<file path="src/rtl/frame_gen.sv">
// Frame generator: overhead/payload/parity column mux fed by a payload byte FIFO.
// Optional BIP-8 parity accumulator compiled in with `define FRAME_GEN_BIP_EN.
module frame_gen #(
  parameter int unsigned FIFO_DEPTH = 8
) (
  input  logic                         i_clk,
  input  logic                         i_rst_n,
  input  logic                         i_pl_valid,
  input  logic [7:0]                   i_pl_data,
  output logic                         o_pl_ready,
  input  logic [1:0]                   i_row_cnt,
  input  logic [10:0]                  i_col_cnt,
  input  logic                         i_line_retrans_req,
  output logic                         o_valid,
  output logic [7:0]                   o_data,
  output logic [$clog2(FIFO_DEPTH):0]  o_fifo_level
);

  localparam int unsigned AW = $clog2(FIFO_DEPTH);
  localparam int unsigned LW = AW + 1;

  logic [7:0]    mem [FIFO_DEPTH];
  logic [AW-1:0] wr_ptr_q, rd_ptr_q;
  logic [LW-1:0] level_q;
  logic [7:0]    mfas_q;
  logic [7:0]    bip_byte;
  logic [7:0]    head;
  logic [7:0]    oh_byte;
  logic          push, pop, par_emit, fifo_nempty;
  logic          is_oh, is_pl, is_par;

  assign fifo_nempty  = (level_q != '0);
  assign head         = mem[rd_ptr_q];
  assign o_fifo_level = level_q;
  // Held low in reset so upstream never sees a ready it cannot use.
  assign o_pl_ready   = i_rst_n && (level_q < LW'(FIFO_DEPTH));
  assign push         = i_pl_valid && o_pl_ready;

  assign is_oh  = (i_col_cnt < 11'd16);
  assign is_pl  = (i_col_cnt >= 11'd16) && (i_col_cnt <= 11'd1039);
  assign is_par = (i_col_cnt == 11'd1040);

  always_comb begin
    oh_byte = 8'h00;
    if (i_row_cnt == 2'd0) begin
      if (i_col_cnt <= 11'd2)      oh_byte = 8'hF6;
      else if (i_col_cnt <= 11'd5) oh_byte = 8'h28;
      else if (i_col_cnt == 11'd6) oh_byte = mfas_q;
    end
  end

  always_comb begin
    o_valid  = 1'b0;
    o_data   = 8'h00;
    pop      = 1'b0;
    par_emit = 1'b0;
    if (i_rst_n) begin
      if (is_oh) begin
        o_valid = !i_line_retrans_req;
        o_data  = oh_byte;
      end else if (is_pl) begin
        o_valid = fifo_nempty && !i_line_retrans_req;
        o_data  = fifo_nempty ? head : 8'h00;
        pop     = o_valid;
      end else if (is_par) begin
        o_valid  = !i_line_retrans_req;
        o_data   = bip_byte;
        par_emit = o_valid;
      end
    end
  end

  // Storage needs no reset: occupancy and pointers alone define the contents.
  always_ff @(posedge i_clk) begin
    if (push) mem[wr_ptr_q] <= i_pl_data;
  end

  always_ff @(posedge i_clk or negedge i_rst_n) begin
    if (!i_rst_n) begin
      wr_ptr_q <= '0;
      rd_ptr_q <= '0;
      level_q  <= '0;
      mfas_q   <= 8'h00;
    end else begin
      if (push) wr_ptr_q <= wr_ptr_q + 1'b1;
      if (pop)  rd_ptr_q <= rd_ptr_q + 1'b1;
      unique case ({push, pop})
        2'b10:   level_q <= level_q + 1'b1;
        2'b01:   level_q <= level_q - 1'b1;
        default: level_q <= level_q;
      endcase
      if (par_emit && (i_row_cnt == 2'd3)) mfas_q <= mfas_q + 8'd1;
    end
  end

`ifdef FRAME_GEN_BIP_EN
  logic [7:0] bip_q;

  always_ff @(posedge i_clk or negedge i_rst_n) begin
    if (!i_rst_n)      bip_q <= 8'h00;
    else if (par_emit) bip_q <= 8'h00;
    else if (pop)      bip_q <= bip_q ^ head;
  end

  assign bip_byte = bip_q;
`else
  assign bip_byte = 8'h00;
`endif

endmodule

</file>
<file path="config.mk">
export PLATFORM = asap7
export DESIGN_NAME = frame_gen
export DESIGN_NICKNAME = d
export VERILOG_FILES = /design/src/rtl/frame_gen.sv
export SDC_FILE = /design/constraint.sdc
export NUM_CORES = 1
export LEC_CHECK = 0
export ABC_AREA = 1
export CORE_ASPECT_RATIO = 2
export CORE_UTILIZATION = 24
export CORNER = BC
export CTS_CLUSTER_DIAMETER = 10
export DETAILED_ROUTE_END_ITERATION = 8
export DONT_BUFFER_PORTS = 1
export HOLD_SLACK_MARGIN = 12.0
export MAX_ROUTING_LAYER = M5
export PLACE_DENSITY = 0.45
export SYNTH_ARGS = -nofsm -noshare
export SYNTH_HDL_FRONTEND = slang
export SYNTH_SLANG_ARGS = --single-unit
export TNS_END_PERCENT = 30
</file>
<file path="constraint.sdc">
# times in ps, capacitances in fF
create_clock -name i_clk -period 330 [get_ports i_clk]
set_clock_uncertainty 15 [all_clocks]
set_input_delay 66 -clock i_clk [delete_from_list [all_inputs] [get_ports i_clk]]
set_output_delay 66 -clock i_clk [all_outputs]
set_load 2 [all_outputs]
</file>
==> results of run 1 <==
synthesized netlist by cell type, drive strengths merged:
library cell / instances / area share [%]
NAND3: 1 / 0.24
XOR2: 14 / 3.4
OAI21: 25 / 4.4
DFFHQN: 64 / 28
DFFASRHQN: 18 / 10
XNOR2: 2 / 0.48
OA21: 42 / 6.4
NOR2: 114 / 15
OR4: 8 / 1.2
INV: 33 / 2.3
NAND2: 27 / 3.5
AND2: 3 / 0.48
BUF: 31 / 6.1
AND3: 17 / 2.4
FA: 1 / 0.31
NOR3: 1 / 0.24
TIEHI: 1 / 0.066
AOI21: 27 / 4.7
AO21: 76 / 10
OR3: 1 / 0.13
metal layers:
layer | track usage [%] | vias to the layer above
M1 | - | 1666
M2 | 9.90 | 2270
M3 | 12.2 | 131
M4 | 1.63 | 24
M5 | 1.84 | 0
M6 | - | 0
M7 | - | -
cells by family (layout without fill, tap and decap cells):
group           count (synthesis)  count (layout)  synth area share, %
xor+xnor                       16              16                 3.87
fa+ha+maj                       1               1                0.306
buf+inv                        64              65                 8.40
compound gates                170             170                 25.5
simple gates                  172             172                 23.6
other cells                     1              18               0.0656
flops                          82              82                 38.2
path summary, 6_finish.rpt:
check,from,cells past startpoint,end,slack [ps]
min in group i_clk,i_pl_data[4],2,mem[0][4],27
worst max register to register,o_fifo_level[3],10,o_fifo_level[2],72
worst max-delay path,rd_ptr_q[0],7,o_data[5],24
max in group asynchronous,i_rst_n,2,o_fifo_level[1],256
worst min register to register,o_fifo_level[0],1,o_fifo_level[0],30
worst min-delay path,i_rst_n,2,mfas_q[1],24
worst register-to-register path, delay by kind of cell, from the launching register on:
kind,cells,stage delay [ps]
compound gates,2,32
xor+xnor,1,25
fa+ha+maj,1,26
buf+inv,1,13
flops,1,62
simple gates,5,72
sequential cells by signal, summed over array words and instances (netlist names):
signal / count
mfas_q: 8
wr_ptr_q: 3
o_fifo_level: 4
rd_ptr_q: 3
mem: 64
per-stage QoR:
stage	hold WS [ps]	power, mW	std cells
after global placement	29.4	1.76	668
after global routing	23.4	2.16	696
after floorplan	27.9	1.69	523
final	23.8	2.08	696
after detailed placement	29.5	1.76	668
after CTS	13.2	2.10	695
power by group:
| part | leakage, nW | switching (mW) | internal [mW] |
|---|---|---|---|
| clock network | 2.21 | 0.149 | 0.180 |
| registers | 11.6 | 0.161 | 0.690 |
| logic | 24.5 | 0.437 | 0.464 |
| total | 38.3 | 0.747 | 1.33 |
cell type report:
cell class	count	area share, %
clock buffer	12	2.99
clock inverter	4	0.525
inverter	33	2.10
multi-input combinational	359	49.2
sequential	82	35.3
tap	172	6.95
tie	18	1.09
timing repair buffer	16	1.86
==> impl_metrics.tcl, run 1 <==
set metrics [dict create \
    viasPerCell 5.88 \
    synth_seq_cells 82 \
    multi_input_area_um2 35.5 \
    hold_class "input pin to async pin" \
    period_minus_slack_ps 306 \
    clockBufferDepth 2 \
    wl_per_cell_um 2.10 \
    fillers 1217 \
    overflow 0 \
    rsz0062_at_grt "false" \
    slew_headroom_pct 62.2 \
    grt_pass1_wl_mm 2.24 \
    cts_tree "built" \
    grt.total_usage_pct 6.91 \
    endpoint_kind "output pin" \
    fin_crit_sh_pct 92.7 \
    die_h_um 25.6 \
    p_leak_nw 38.3 \
    core.rowCount 86 \
    status "finished, final reports clean" \
    h-tree-depth 3 \
    cts_setup_buffers 0 \
    cts.sinks 82 \
    wirelength_mm 1.46 \
    path_clk_slew_ps 14 \
    yosys_warnings 1 \
    postCtsHoldBufs 11 \
    ff_latch_area_um2 25.5 \
    p_per_area_nw_per_um2 28800 \
    critical_path.max_stage_delay_ps 60 \
    layout-drive-gt1-share_pct 19.3 \
    highest_layer "M5" \
    synthCells 506 \
    port_buffers 0 \
    critPathKind "register to output pin" \
    drc 0 \
    cts_root_buf "BUFx8" \
    ir_drop_uv 5230 \
    clk_latency_ps 43 \
    area_growth_pct 8.34 \
    wl_m4_um 79 \
    worstMarginPinSlew_ps 121 \
    drt-initial-drc-count 36 \
    avgSynthCellArea_um2 0.132 \
    setup_tns_ps 0 \
    hold_viol_final 0 \
    route.m3.wl_um 823 \
    worst_path_most_repeated_cell "OA21x2" \
    drt_first_pass_iters 4 \
    grt_pass1_vias 3921 \
    setup_violations 0 \
    die_area_um2 352 \
    final_area_um2 72.2 \
    setup_ws_ps 24.2 \
    placed_cell_area_um2 68.8 \
    cap_viol_max_count 0 \
    fin_util_pct 26.5 \
    final_common_cell "NOR2x1" \
    antenna_cells 0 \
    cp_num_buf_inv 2 \
    die_w_um 13.8 \
    worstSetupStartpointType "register" \
    slowest_stage "DFFASRHQNx1" \
    gp_congestion 0.584 \
    dp_hpwl_mm 1.08 \
    ctsResizeCount 0 \
    synth.cell_area_um2 66.6 \
    ios 39 \
    cp.required_ps 249 \
    slew_viol_final 0 \
    grt_max_degree 34 \
    synth_cell_types 29 \
    fmax_mhz 3270 \
    cts_buffers 9 \
    ant_nets 0 \
    cpLargestDelayFamily "compound AO/OA/AOI/OAI gates" \
    start_util_pct 24.5 \
    path_cells "INVx2, BUFx3, NOR2x1, OA21x2, OA21x2, OAI21x1, AOI21x1" \
    core_area_um2 272 \
    cp_data_arrival_time_ps 225 \
    crit_fanout 13 \
    drt-m2-wl_um 519 \
    nets 545 \
    place_ws_ps 38.7 \
    vias 4091 \
    ys_seq_area_share_pct 38.2 \
    mostFrequentLayoutCells "NOR2x1, AO21x1, DFFHQNx1" \
]
Power figures use the tool's default switching activity.
==> inputs of run 2 (changes only) <==
--- a/config.mk
+++ b/config.mk
@@ -7,14 +7,14 @@
 export LEC_CHECK = 0
 export ABC_AREA = 1
 export CORE_ASPECT_RATIO = 2
-export CORE_UTILIZATION = 24
+export CORE_UTILIZATION = 61
 export CORNER = BC
 export CTS_CLUSTER_DIAMETER = 10
 export DETAILED_ROUTE_END_ITERATION = 8
 export DONT_BUFFER_PORTS = 1
 export HOLD_SLACK_MARGIN = 12.0
 export MAX_ROUTING_LAYER = M5
-export PLACE_DENSITY = 0.45
+export PLACE_DENSITY = 0.84
 export SYNTH_ARGS = -nofsm -noshare
 export SYNTH_HDL_FRONTEND = slang
 export SYNTH_SLANG_ARGS = --single-unit
==> run 2 against run 1 <==
- wire length down 19%
- final area down 3.8%
- first-iteration DRC count up 110%
- final cell count down 9.5%
- power down 3.8%
- sequential power down 1%
- critical path depth down 1
- clock power down 20%
- count of clock-buffer cells in the layout up 1
- combinational power about the same
- setup slack worse by 8.7 ps
- via count up 1.4%
- largest power group unchanged
==> impl_metrics.tcl, run 2 (synthesized netlist as in run 1, its figures left out) <==
set metrics [dict create \
    placed_cell_area_um2 66.8 \
    place_inst 604 \
    r2r-start "o_fifo_level[3]" \
    h-tree-depth 3 \
    path_depth 6 \
    p_per_area_nw_per_um2 28800 \
    overflow 0 \
    cts_buffers 9 \
    fillers 564 \
    hold_viol_final 0 \
    hold_slack_ps 18.1 \
    ant_nets 0 \
    path_cells "BUFx3, AO21x1, AOI21x1, OA21x2, OAI21x1, AOI21x1" \
    endpoint_kind "output pin" \
    ctsResizeCount 0 \
    r2r_slack_ps 69 \
    wl_per_cell_um 1.89 \
    r2r_end "o_fifo_level[2]" \
    cp_data_arrival_time_ps 234 \
    final_area_um2 69.5 \
    die_h_um 16.8 \
    slew_viol_final 0 \
    period_minus_slack_ps 315 \
    slew_headroom_pct 63.9 \
    cts_tree "built" \
    setup_ws_ps 15.5 \
    grt_max_degree 36 \
    dp_hpwl_um 881 \
    fin_crit_sh_pct 95.3 \
    crit_fanout 35 \
    core_area_um2 107 \
    critical_path.max_stage_delay_ps 48 \
    die_area_um2 158 \
    start_util_pct 62.2 \
    cp.required_ps 249 \
    grt.total_usage_pct 12.7 \
    postCtsHoldBufs 10 \
    cts.sinks 82 \
    wirelength_mm 1.19 \
    setup_violations 0 \
    mostFrequentLayoutCells "NOR2x1, AO21x1, DFFHQNx1" \
    largest_reg_flops 64 \
    cpLargestDelayFamily "compound AO/OA/AOI/OAI gates" \
    path_clk_slew_ps 20 \
    critPathKind "register to output pin" \
    viasPerCell 6.58 \
    clockBufferDepth 2 \
    nets 543 \
    layout-drive-gt1-share_pct 19.0 \
    ir_drop_uv 6460 \
    clk_latency_ps 48 \
    power_mw 2.00 \
    p_leak_nw 37.5 \
    gp_congestion 0.625 \
    area_growth_pct 4.27 \
    fin_util_pct 64.9 \
    status "finished, final reports clean" \
    core.rowCount 54 \
    cp_num_buf_inv 1 \
    rsz0062_at_grt "false" \
    hold_class "input pin to async pin" \
    drc 0 \
    cts_root_buf "BUFx4" \
    place_ws_ps 37.6 \
    worstSetupStartpointType "register" \
    instances_no_fill 630 \
    worstMarginPinSlew_ps 115 \
    cts_setup_buffers 0 \
    fmax_mhz 3180 \
    worst_path_most_repeated_cell "AOI21x1" \
    cap_viol_max_count 0 \
    final_common_cell "NOR2x1" \
    ios 39 \
    slowest_stage "DFFASRHQNx1" \
    grt_pass1_wl_mm 1.95 \
    die_w_um 9.39 \
    largest-register "mem" \
    grt_pass1_vias 4058 \
    port_buffers 0 \
    setup_tns_ps 0 \
    drt_first_pass_iters 3 \
    drt-initial-drc-count 77 \
    ff2ff_path_depth 7 \
    vias 4148 \
    antenna_cells 0 \
]
[run 2: power breakdown]
group          leakage [nW]  internal [mW]  switching, mW
Combinational          24.4          0.461          0.441
Sequential             11.6          0.687          0.152
Clock                  1.53          0.129          0.132
Total                  37.5           1.28          0.725
[run 2: worst max path at each step]
stage | to | start
global route | o_data[7] | rd_ptr_q[0]
floorplan | o_data[0] | i_col_cnt[4]
global placement | o_data[4] | i_col_cnt[4]
detailed placement | o_data[7] | i_col_cnt[4]
finish | o_data[7] | rd_ptr_q[0]
CTS | o_data[5] | rd_ptr_q[0]
[run 2: worst reg2reg max path, stage by stage, from the launching register on]
cell and delay [ps]:
DFFASRHQNx1 63, AND3x1 51, NOR2x1 31, FAx1 31, INVx1 12, NAND2x1 12, NAND2x1 8, XOR2x2 24
[run 2: final cells by class]
cell class,instances,area (um2),share of cell area [%]
inverter,33,1.52,2.18
tap,108,3.15,4.53
timing repair buffer,14,1.14,1.64
tie,18,0.787,1.13
multi-input combinational,359,35.5,51.1
sequential,82,25.5,36.7
clock inverter,3,0.248,0.357
clock buffer,13,1.65,2.37
[run 2: metal layers]
layer	wire length (um)	track usage [%]
M7	0	-
M2	399	18.1
M4	77	2.53
M3	683	23.1
M6	0	-
M5	28	2.80
==> inputs of run 3 (changes only) <==
--- a/config.mk
+++ b/config.mk
@@ -14,7 +14,7 @@
 export DONT_BUFFER_PORTS = 1
 export HOLD_SLACK_MARGIN = 12.0
 export MAX_ROUTING_LAYER = M5
-export PLACE_DENSITY = 0.84
+export PLACE_DENSITY = 0.81
 export SYNTH_ARGS = -nofsm -noshare
 export SYNTH_HDL_FRONTEND = slang
 export SYNTH_SLANG_ARGS = --single-unit
==> run 3 against run 2 <==
- maximum frequency fell by 3.4%
- non-clock buffer count rose by 1
- flip-flop and latch count unchanged
- worst hold slack barely moved
- sequential power about the same
- register-to-register slack is essentially flat
- sequential share of layout area shrank 0.15 points
- final area rose by 0.42%
- via count rose by 0.34%
==> impl_metrics.tcl, run 3 (synthesized netlist as in run 1, its figures left out) <==
set metrics [dict create \
    status "finished, final reports clean" \
    worstMarginPinSlew_ps 118 \
    fmax_mhz 3070 \
    cts_root_buf "BUFx4" \
    placed_cell_area_um2 66.9 \
    cts.sinks 82 \
    h-tree-depth 3 \
    antenna_cells 0 \
    core_area_um2 107 \
    nets 544 \
    cap_viol_max_count 0 \
    slew_viol_final 0 \
    p_comb_share_pct 44.8 \
    drc 0 \
    r2r_end "o_fifo_level[2]" \
    start_util_pct 62.2 \
    grt_pass1_wl_mm 1.93 \
    grtUsagem2_pct 17.9 \
    p_int_mw 1.29 \
    final_area_um2 69.8 \
    endpoint_kind "output pin" \
    cts_tree "built" \
    final_common_cell "NOR2x1" \
    die_area_um2 158 \
    cp_data_arrival_time_ps 244 \
    p_leak_nw 37.8 \
    ff2ff_path_depth 7 \
    crit_fanout 35 \
    hold_viol_final 0 \
    critPathKind "register to output pin" \
    die_h_um 16.8 \
    globalRoutem4Util_pct 2.22 \
    largest-register "mem" \
    path_clk_slew_ps 20 \
    seqPwrFrac_pct 41.2 \
    instances_no_fill 631 \
    grt.total_usage_pct 12.6 \
    viasPerCell 6.60 \
    cp.required_ps 249 \
    rsz0062_at_grt "false" \
    port_buffers 0 \
    setup_ws_ps 4.57 \
    postCtsHoldBufs 10 \
    largest_reg_flops 64 \
    ir_drop_uv 6190 \
    gp_congestion 0.621 \
    multi_input_area_um2 35.5 \
    r2r-start "o_fifo_level[3]" \
    hold_class "input pin to async pin" \
    ctsResizeCount 0 \
    period_minus_slack_ps 325 \
    worstSetupStartpointType "register" \
    fillers 573 \
    clockBufferDepth 2 \
    r2r_slack_ps 69 \
    gr-usage-m3_pct 23.2 \
    slew_headroom_pct 63.2 \
    mostFrequentLayoutCells "NOR2x1, AO21x1, DFFHQNx1" \
    busiest_layer "M3" \
    place_ws_ps 40.0 \
    hold_slack_ps 18.1 \
    power.net_switching_mw 0.744 \
    die_w_um 9.39 \
    layout-drive-gt1-share_pct 19.1 \
    power_mw 2.03 \
    setup_violations 0 \
    place_inst 605 \
    startpoint "rd_ptr_q[0]" \
    core.rowCount 54 \
    drt_first_pass_iters 3 \
    grt_pass1_vias 3932 \
    p_per_area_nw_per_um2 29100 \
    overflow 0 \
    sw_frac_of_total_pct 36.6 \
    ios 39 \
    wirelength_mm 1.21 \
    cts_setup_buffers 0 \
    drt-initial-drc-count 68 \
    fin_util_pct 65.2 \
    wl_per_cell_um 1.92 \
    dp_hpwl_um 908 \
    clkPwrFrac_pct 14.0 \
    ant_nets 0 \
    cts_buffers 9 \
    fin_crit_sh_pct 98.6 \
    ff_latch_area_um2 25.5 \
    area_growth_pct 4.70 \
    setup_tns_ps 0 \
    clk_latency_ps 48 \
    grt_max_degree 36 \
    vias 4162 \
]
==> run 3: cell count changes in the layout (fill, tap and decap cells not counted), sizes merged <==
cell and change:
BUF -1, INV +2
==> run 3: critical path, cell delays in order, from the launching register on <==
cell and delay [ps]:
DFFASRHQNx1 50, BUFx3 35, AO21x1 33, AOI21x1 9, OA21x2 19, OAI21x1 8, AOI21x1 16
==> run 3: power groups by stage <==
stage | logic, mW | clock network (mW) | registers (mW)
after global placement | 0.890 | 0 | 0.849
after detailed placement | 0.898 | 0 | 0.853
after global routing | 0.950 | 0.295 | 0.848
final | 0.911 | 0.284 | 0.838
after CTS | 0.910 | 0.285 | 0.838
after floorplan | 0.859 | 0 | 0.834
==> run 3: worst max path at each step <==
stage	slack (ps)	to
2_1_floorplan	66	o_data[0]
3_3_place_gp	42	o_data[4]
3_5_place_dp	40	o_data[7]
4_1_cts	18	o_data[7]
5_1_grt	6	o_data[7]
6_report	5	o_data[7]
==> run 3: layout make-up <==
cell class | count | area share (%)
well taps | 108 | 4.51
repair buffers | 15 | 1.76
inverters | 33 | 2.17
multi-input cells | 359 | 50.9
tie cells | 18 | 1.13
clock inverters | 5 | 0.731
clock buffers | 11 | 2.28
flip-flops and latches | 82 | 36.5
==> run 3: layer usage <==
metal / vias to the layer above / routed length (um)
M7: - / 0
M5: 0 / 32
M6: 0 / 0
M3: 191 / 701
M2: 2282 / 392
M4: 24 / 86
M1: 1665 / -
